**src/rtl/pwm_pkg.sv**
```systemverilog
// ---------------------------------------------------------------------------
// pwm_pkg
// Shared constants and helpers for the 16-channel PWM peripheral.
//   NUM_CH      : number of output channels
//   PWM_CNT_MAX : last value of the 8-bit PWM counter (period = 255 ticks)
//   DUTY_FULL   : duty value that forces a constant-high level
//   pwm_level() : compare function producing the shared PWM level
// ---------------------------------------------------------------------------
package pwm_pkg;

   localparam int         NUM_CH      = 16;
   localparam logic [7:0] PWM_CNT_MAX = 8'd254;
   localparam logic [7:0] DUTY_FULL   = 8'hFF;

   typedef logic [NUM_CH-1:0] ch_vec_t;

   // 0xFF is special-cased so that full duty never drops low: the counter
   // only reaches 254, so a plain compare would already hold high, but the
   // explicit term keeps the intent obvious and robust to counter changes.
   function automatic logic pwm_level(input logic [7:0] cnt,
                                      input logic [7:0] duty);
      return (duty == DUTY_FULL) || (cnt < duty);
   endfunction

endpackage

```
**src/rtl/pwm_timebase.sv**
```systemverilog
// ---------------------------------------------------------------------------
// pwm_timebase
// Shared timebase for all PWM channels: clock prescaler, 8-bit PWM counter,
// period wrap detection and the period_start pulse.
// Ports:
//   clk          : system clock
//   rst_n        : asynchronous active-low reset
//   pwm_cnt      : current PWM counter value (0..254)
//   wrap         : high during the clock whose rising edge wraps 254 -> 0
//   period_start : one-clk pulse, one clock after the wrap edge, aligned with
//                  the registered channel outputs showing pwm_cnt = 0
// ---------------------------------------------------------------------------
module pwm_timebase
   import pwm_pkg::*;
#(
   parameter int CLK_DIV = 3000
) (
   input  logic       clk,
   input  logic       rst_n,
   output logic [7:0] pwm_cnt,
   output logic       wrap,
   output logic       period_start
);

   localparam int                 PRESC_W    = $clog2(CLK_DIV);
   localparam logic [PRESC_W-1:0] PRESC_LAST = PRESC_W'(CLK_DIV - 1);

   logic [PRESC_W-1:0] presc;
   logic               tick;
   logic               wrap_p1;

   assign tick = (presc == PRESC_LAST);
   assign wrap = tick && (pwm_cnt == PWM_CNT_MAX);

   always_ff @(posedge clk or negedge rst_n) begin
      if (!rst_n) begin
         presc        <= '0;
         pwm_cnt      <= '0;
         wrap_p1      <= 1'b0;
         period_start <= 1'b0;
      end else begin
         if (tick) begin
            presc <= '0;
         end else begin
            presc <= presc + 1'b1;
         end

         if (tick) begin
            if (pwm_cnt == PWM_CNT_MAX) begin
               pwm_cnt <= '0;
            end else begin
               pwm_cnt <= pwm_cnt + 8'd1;
            end
         end

         // --- stage p1: wrap edge seen; outputs register pwm_cnt = 0 next ---
         wrap_p1      <= wrap;
         // --- stage p2: pulse lines up with the registered outputs ---
         period_start <= wrap_p1;
      end
   end

endmodule

```
**src/rtl/pwm_peripheral.sv**
```systemverilog
// ---------------------------------------------------------------------------
// pwm_peripheral
// 16-channel PWM / static output peripheral sharing one timebase and one
// duty value. Each channel is off, static high, or PWM driven.
// Ports:
//   clk                : system clock
//   rst_n              : asynchronous active-low reset
//   en_reg_out_7_0     : output enable, channels 7..0
//   en_reg_out_15_8    : output enable, channels 15..8
//   en_reg_pwm_7_0     : PWM mode select, channels 7..0
//   en_reg_pwm_15_8    : PWM mode select, channels 15..8
//   pwm_duty_cycle     : shared duty (0x00 = off, 0xFF = always on)
//   out                : registered channel outputs
//   period_start       : one-clk pulse at the start of each PWM period
// ---------------------------------------------------------------------------
module pwm_peripheral
   import pwm_pkg::*;
#(
   parameter int CLK_DIV = 3000
) (
   input  logic        clk,
   input  logic        rst_n,
   input  logic [7:0]  en_reg_out_7_0,
   input  logic [7:0]  en_reg_out_15_8,
   input  logic [7:0]  en_reg_pwm_7_0,
   input  logic [7:0]  en_reg_pwm_15_8,
   input  logic [7:0]  pwm_duty_cycle,
   output logic [15:0] out,
   output logic        period_start
);

   logic [7:0] pwm_cnt;
   logic       wrap;
   logic [7:0] duty_shadow;
   ch_vec_t    en_out;
   ch_vec_t    en_pwm;
   logic       level_p0;

   pwm_timebase #(
      .CLK_DIV (CLK_DIV)
   ) u_timebase (
      .clk          (clk),
      .rst_n        (rst_n),
      .pwm_cnt      (pwm_cnt),
      .wrap         (wrap),
      .period_start (period_start)
   );

   assign en_out   = {en_reg_out_15_8, en_reg_out_7_0};
   assign en_pwm   = {en_reg_pwm_15_8, en_reg_pwm_7_0};
   assign level_p0 = pwm_level(pwm_cnt, duty_shadow);

   // Duty is only sampled at the period wrap so a period is never split
   // between two duty values.
   always_ff @(posedge clk or negedge rst_n) begin
      if (!rst_n) begin
         duty_shadow <= 8'h00;
      end else if (wrap) begin
         duty_shadow <= pwm_duty_cycle;
      end
   end

   // --- stage p1: registered channel mux (enable gates PWM select) ---
   always_ff @(posedge clk or negedge rst_n) begin
      if (!rst_n) begin
         out <= '0;
      end else begin
         out <= en_out & (~en_pwm | {NUM_CH{level_p0}});
      end
   end

endmodule

```
**config.mk**
```make
export PLATFORM = ihp-sg13g2
export DESIGN_NAME = pwm_peripheral
export DESIGN_NICKNAME = d
export VERILOG_FILES = /design/src/rtl/pwm_pkg.sv /design/src/rtl/pwm_timebase.sv /design/src/rtl/pwm_peripheral.sv
export SDC_FILE = /design/constraint.sdc
export NUM_CORES = 1
export LEC_CHECK = 0
export BUFFER_PORTS_ARGS = -buffer_cell sg13g2_buf_4
export CORE_UTILIZATION = 55
export CTS_BUF_LIST = sg13g2_buf_4
export CTS_CLUSTER_DIAMETER = 120
export DETAILED_ROUTE_END_ITERATION = 8
export GPL_TIMING_DRIVEN = 1
export PLACE_DENSITY = 0.81
export SYNTH_ARGS = -nofsm -noshare
export SYNTH_HDL_FRONTEND = slang
export SYNTH_SLANG_ARGS = --single-unit
```
**constraint.sdc**
```tcl
create_clock -name clk -period 1.5 [get_ports clk]
set_input_delay 0.3 -clock clk [delete_from_list [all_inputs] [get_ports clk]]
set_output_delay 0.3 -clock clk [all_outputs]
set_load 0.1 [all_outputs]
```
## After elaboration in Yosys (flattened, before gate mapping)

Cells that the tools add are included.

- $add $sub $neg: 2
- $lt $le $gt $ge: 1
- Eq/ne operators: 3
- Multiplexer cells: 2
- Bitwise gates (word level): 3
- Reductions and logical operators: 2

Operator list:

| operator | count |
|---|---|
| $and A16 B16 Y16 | 1 |
| $eq A8 B8 Y1 const B | 2 |
| $not A16 Y16 | 1 |
| $or A16 B16 Y16 | 1 |
| $add A12 B1 Y12 const B | 1 |
| $eq A12 B12 Y1 const B | 1 |
| $mux W12 | 1 |
| $add A8 B1 Y8 const B | 1 |
| $lt A8 B8 Y1 | 1 |
| $mux W8 | 1 |
| $logic_and A1 B1 Y1 | 1 |
| $logic_or A1 B1 Y1 | 1 |

- Register bits: 46
- Bits of input ports: 42
- Output and inout port bits: 17
- Logic and storage cells: 19

## Longest topological paths before layout

- Depth in word-level cells: 4
- Mapped depth: 8
- Depth with buffers taken out: 5

## Modules after synthesis

A second synthesis with hierarchy kept.

- Cell total of the unflattened synthesis: 233
- Area, all modules: 4,031.5 µm²

Modules (own cells, without submodules):

| module | instances | cells each | area an instance (µm²) |
|---|---|---|---|
| pwm_peripheral | 1 | 129 | 2,137.3 |
| pwm_timebase | 1 | 104 | 1,894.2 |

## Worst setup path before layout

No wires, ideal clock.

- Path type: flip-flop to flip-flop
- From: register u_timebase.presc[7]
- To: register u_timebase.pwm_cnt[7]
- Setup time: 122 ps
- Data arrival time: 1,121 ps
- Required time: 1,378 ps
- Slack: 257 ps
- Cell stages (with the launch flop): 7
- Buffers on the path: 1
- Period minus slack after synthesis: 1,243 ps
- Path through: dfrbpq_1 > nand3_1 > nor4_2 > and2_1 > buf_8 > and4_1 > mux2_1

- Cells in the longest elaborated chain, start to end: 1

RTL lines:

| item | line | RTL |
|---|---|---|
| start: declaration | pwm_timebase.sv:28 | `logic [PRESC_W-1:0] presc;` |
| start signal: assignment | pwm_timebase.sv:45 | `presc <= presc + 1'b1;` |
| $eq A12 B12 Y1 | pwm_timebase.sv:32 | `assign tick = (presc == PRESC_LAST);` |
| end signal: assignment | pwm_timebase.sv:52 | `pwm_cnt <= pwm_cnt + 8'd1;` |
| end: declaration | pwm_timebase.sv:20 | `output logic [7:0] pwm_cnt,` |

No other way between the ends.
A chain may end at the register's enable or synchronous reset.

## Final worst setup path

- From: register u_timebase.presc[7]
- To: register duty_shadow[1]

- Cells in the longest elaborated chain, start to end: 2

RTL lines:

| item | line | RTL |
|---|---|---|
| $eq A12 B12 Y1 | pwm_timebase.sv:32 |  |
| $logic_and A1 B1 Y1 | pwm_timebase.sv:33 | `assign wrap = tick && (pwm_cnt == PWM_CNT_MAX);` |
| end signal: assignment | pwm_peripheral.sv:59 | `duty_shadow <= pwm_duty_cycle;` |
| end: declaration | pwm_peripheral.sv:34 | `logic [7:0] duty_shadow;` |

No other way between the ends.

==> impl_results.md <==
* Outcome: finished, final reports clean
* First-pass GRT wire length at 11960 um
* Drt drc at 0
* Pins Over Slew Limit at 0
* Fmax at roughly 0.76 GHz
* Unique masters post-synth at 25
* Power Density at approximately 450 nW/um^2
* First-pass iteration count of the detailed router at 4
* Post-CTS Resized at 0
* Power share of the sequential group at 70.5%
* Register bit total from synthesis at 46
* Fraction of layout cells with a size suffix above 1 at 22.29%
* Rows at 22
* # Taps at 0
* Detailed Place HPWL at approximately 6000 um
* N_diodes at 0
* Vias per cell at between 5 and 6
* DR iter-0 viols at just over 80
* Fin. Hold Viols at 0
* CTS Sinks at 46
* Hold Path Class: reg -> reg
* Final setup vio count at 0
* Synth Instances at 243
* Layout net count at around 370
* GR Overflow Total at 0
* Skew-Pair Late Insertion Delay at approximately 0.23 ns
* Gpl congestion at between 0.5 and 0.6
* Post-Syn Area at 4111 um^2
* Sw Share at ~16%
* Peak supply drop at approximately 2.7 mV
* Largest net degree at the start of global routing at 9
* Synth Area per Inst at about 17 um^2
* Commonest non-fill, non-tap cell in the layout: buf_4
* Post-CTS Setup Bufs at 0
* # port buffers at between 50 and 60
* Most frequent cells in the layout: 68 x buf_4, 46 x dfrbpq_1, 29 x nor2_1
* Data arrival, critical path at 1.43 ns
* Routed WL per cell at 22.82 um
* Worst hold slack at 0.1950 ns
* Combinational power share at a little under a tenth
* Unrepaired setup endpoints after global routing: false
* Max-fanout violation count at 0
* Die area at about 15000 um^2
* Clk_skew at ~0.0073 ns
* Startpoint types: flop
* Routed wire length at ~7400 um
* CP Max Fanout at 8
* Vias in the first global route at approximately 1900
* Part of the power in the clock network at about a fifth
* Initial core utilization at 57.54%
* Endpoint type of the worst setup path: flop
* # H-tree levels at 3
* Final TNS setup at 0 ns
* Total core area at slightly above 7000 um^2
* Area Overhead vs Synth at 26.35%
* Chip width at 121.5 um
* # IOs at a little under 60
* LEAKAGE at about 160 nW
* Vias at between 1500 and 2000
* DRT antenna net count at 0
* Syn Nets at ~290
* Clock transition at the registers of the reported paths at ~0.04 ns
* Tcrit/Tclk final at about nine tenths
* Root Driver: buf_4
* Net switching power at about 0.4 mW
* Hold Buf Count CTS at 0
* Tmin final at around 1.3 ns
* Setup Crit Path Kind: reg -> reg
* Yosys warnings at 1
* Register area share after synthesis at 54.81%
* Initial antenna violation count at 0
* Pint at roughly 2 mW
* Transition time of the tightest slew-check pin at 0.3659 ns
* Ys flop type: dfrbpq_1
* Worst path required time at between 1.5 and 2 ns
* CTS tree: built
* Max Cap Viol at 0
* CTS Buffer Depth at 2
* CTS Buf Count at 9
* Max_slew headroom at 85.41%
* Die Height at 121.5 um
* Tot GR Track Use at about 7.5%
## cell usage after synthesis (2+ instances only)
| cell | number | area [um^2] |
|---|---|---|
| a21oi_1 | 17 | 154.2 |
| a22oi_1 | 4 | 43.39 |
| and2_1 | 3 | 27.22 |
| and4_1 | 5 | 72.58 |
| buf_1 | 9 | 65.32 |
| buf_2 | 2 | 18.14 |
| dfrbpq_1 | 46 | 2253 |
| inv_1 | 26 | 141.5 |
| mux2_1 | 10 | 181.4 |
| nand2_1 | 8 | 58.06 |
| nand2b_1 | 7 | 63.50 |
| nand3_1 | 24 | 217.7 |
| nand4_1 | 6 | 65.32 |
| nor2_1 | 29 | 210.5 |
| nor2b_1 | 2 | 18.14 |
| o21ai_1 | 25 | 226.8 |
| xnor2_1 | 9 | 130.6 |
| xor2_1 | 4 | 58.06 |
## kinds of logic (layout without fill, tap and decap cells)
kind of cell / after synthesis / in the layout / synth area share, %
AOI/OAI and AO/OA: 48 / 48 / 10.99
xor gates and xnor gates: 13 / 13 / 4.590
buffers and inverters: 38 / 118 / 6.046
DFF: 46 / 46 / 54.81
muxes: 10 / 10 / 4.413
and+or+nand+nor: 88 / 88 / 19.15
## worst max-delay path, cell delays in order (launching register included)
cell and delay [ns]:
dfrbpq_1 0.22, nand3_1 0.15, nor4_2 0.25, nand4_1 0.27
buf_4 0.17, mux2_1 0.14
## path summary, 6_finish.rpt
check / cells past startpoint / end / start / slack [ns]
setup / recovery: 5 / duty_shadow[1] / u_timebase.presc[7] / 0.18
hold / removal: 0 / u_timebase.period_start / u_timebase.wrap_p1 / 0.19
setup reg to reg: 5 / duty_shadow[1] / u_timebase.presc[7] / 0.18
hold reg to reg: 0 / u_timebase.period_start / u_timebase.wrap_p1 / 0.19
max in group asynchronous: 3 / u_timebase.presc[8] / rst_n / 0.85
min in group asynchronous: 1 / out[3] / rst_n / 0.28
## metrics by stage
stage	worst slack (ns)	area, um^2	instances	power, mW	utilization, %
2_1_floorplan	0.2573	4111	243	1.790	-
3_3_place_gp	0.2547	5053	312	1.907	70.72
3_5_place_dp	0.1997	5053	312	1.911	70.72
4_1_cts	0.1864	5195	323	2.377	72.70
5_1_grt	0.05471	5195	323	2.430	72.70
6_report	0.1762	5195	323	2.362	72.70
## power by group through the flow
stage	clock (mW)	sequential [mW]	combinational [mW]
2_1_floorplan	0	1.76	0.0339
3_5_place_dp	0	1.68	0.228
6_report	0.471	1.66	0.225
3_3_place_gp	0	1.68	0.225
5_1_grt	0.525	1.67	0.240
4_1_cts	0.485	1.66	0.228
## area by class of cell
class | count | area, um^2
clock buffer | 9 | 130.6
sequential | 46 | 2253
clock inverter | 2 | 10.89
multi-input combinational | 159 | 1609
inverter | 26 | 141.5
fill | 337 | 1950
timing repair buffer | 81 | 1049
## layer usage
| layer | wire, um | share of wire, % | vias to the layer above | track usage, % |
|---|---|---|---|---|
| Metal4 | 194 | 2.6 | 0 | 0 |
| Metal3 | 2928 | 40 | 25 | 10.90 |
| Metal2 | 4247 | 58 | 781 | 20.16 |
| Metal5 | 0 | 0 | - | 0 |
| Metal1 | - | - | 1015 | - |
## registers in the layout, summed over array words and instances (netlist names)
signal	flops
duty_shadow	8
out	16
u_timebase.pwm_cnt	8
u_timebase.wrap_p1	1
u_timebase.presc	12
u_timebase.period_start	1
Note: power is estimated with default switching activity, not from simulation.
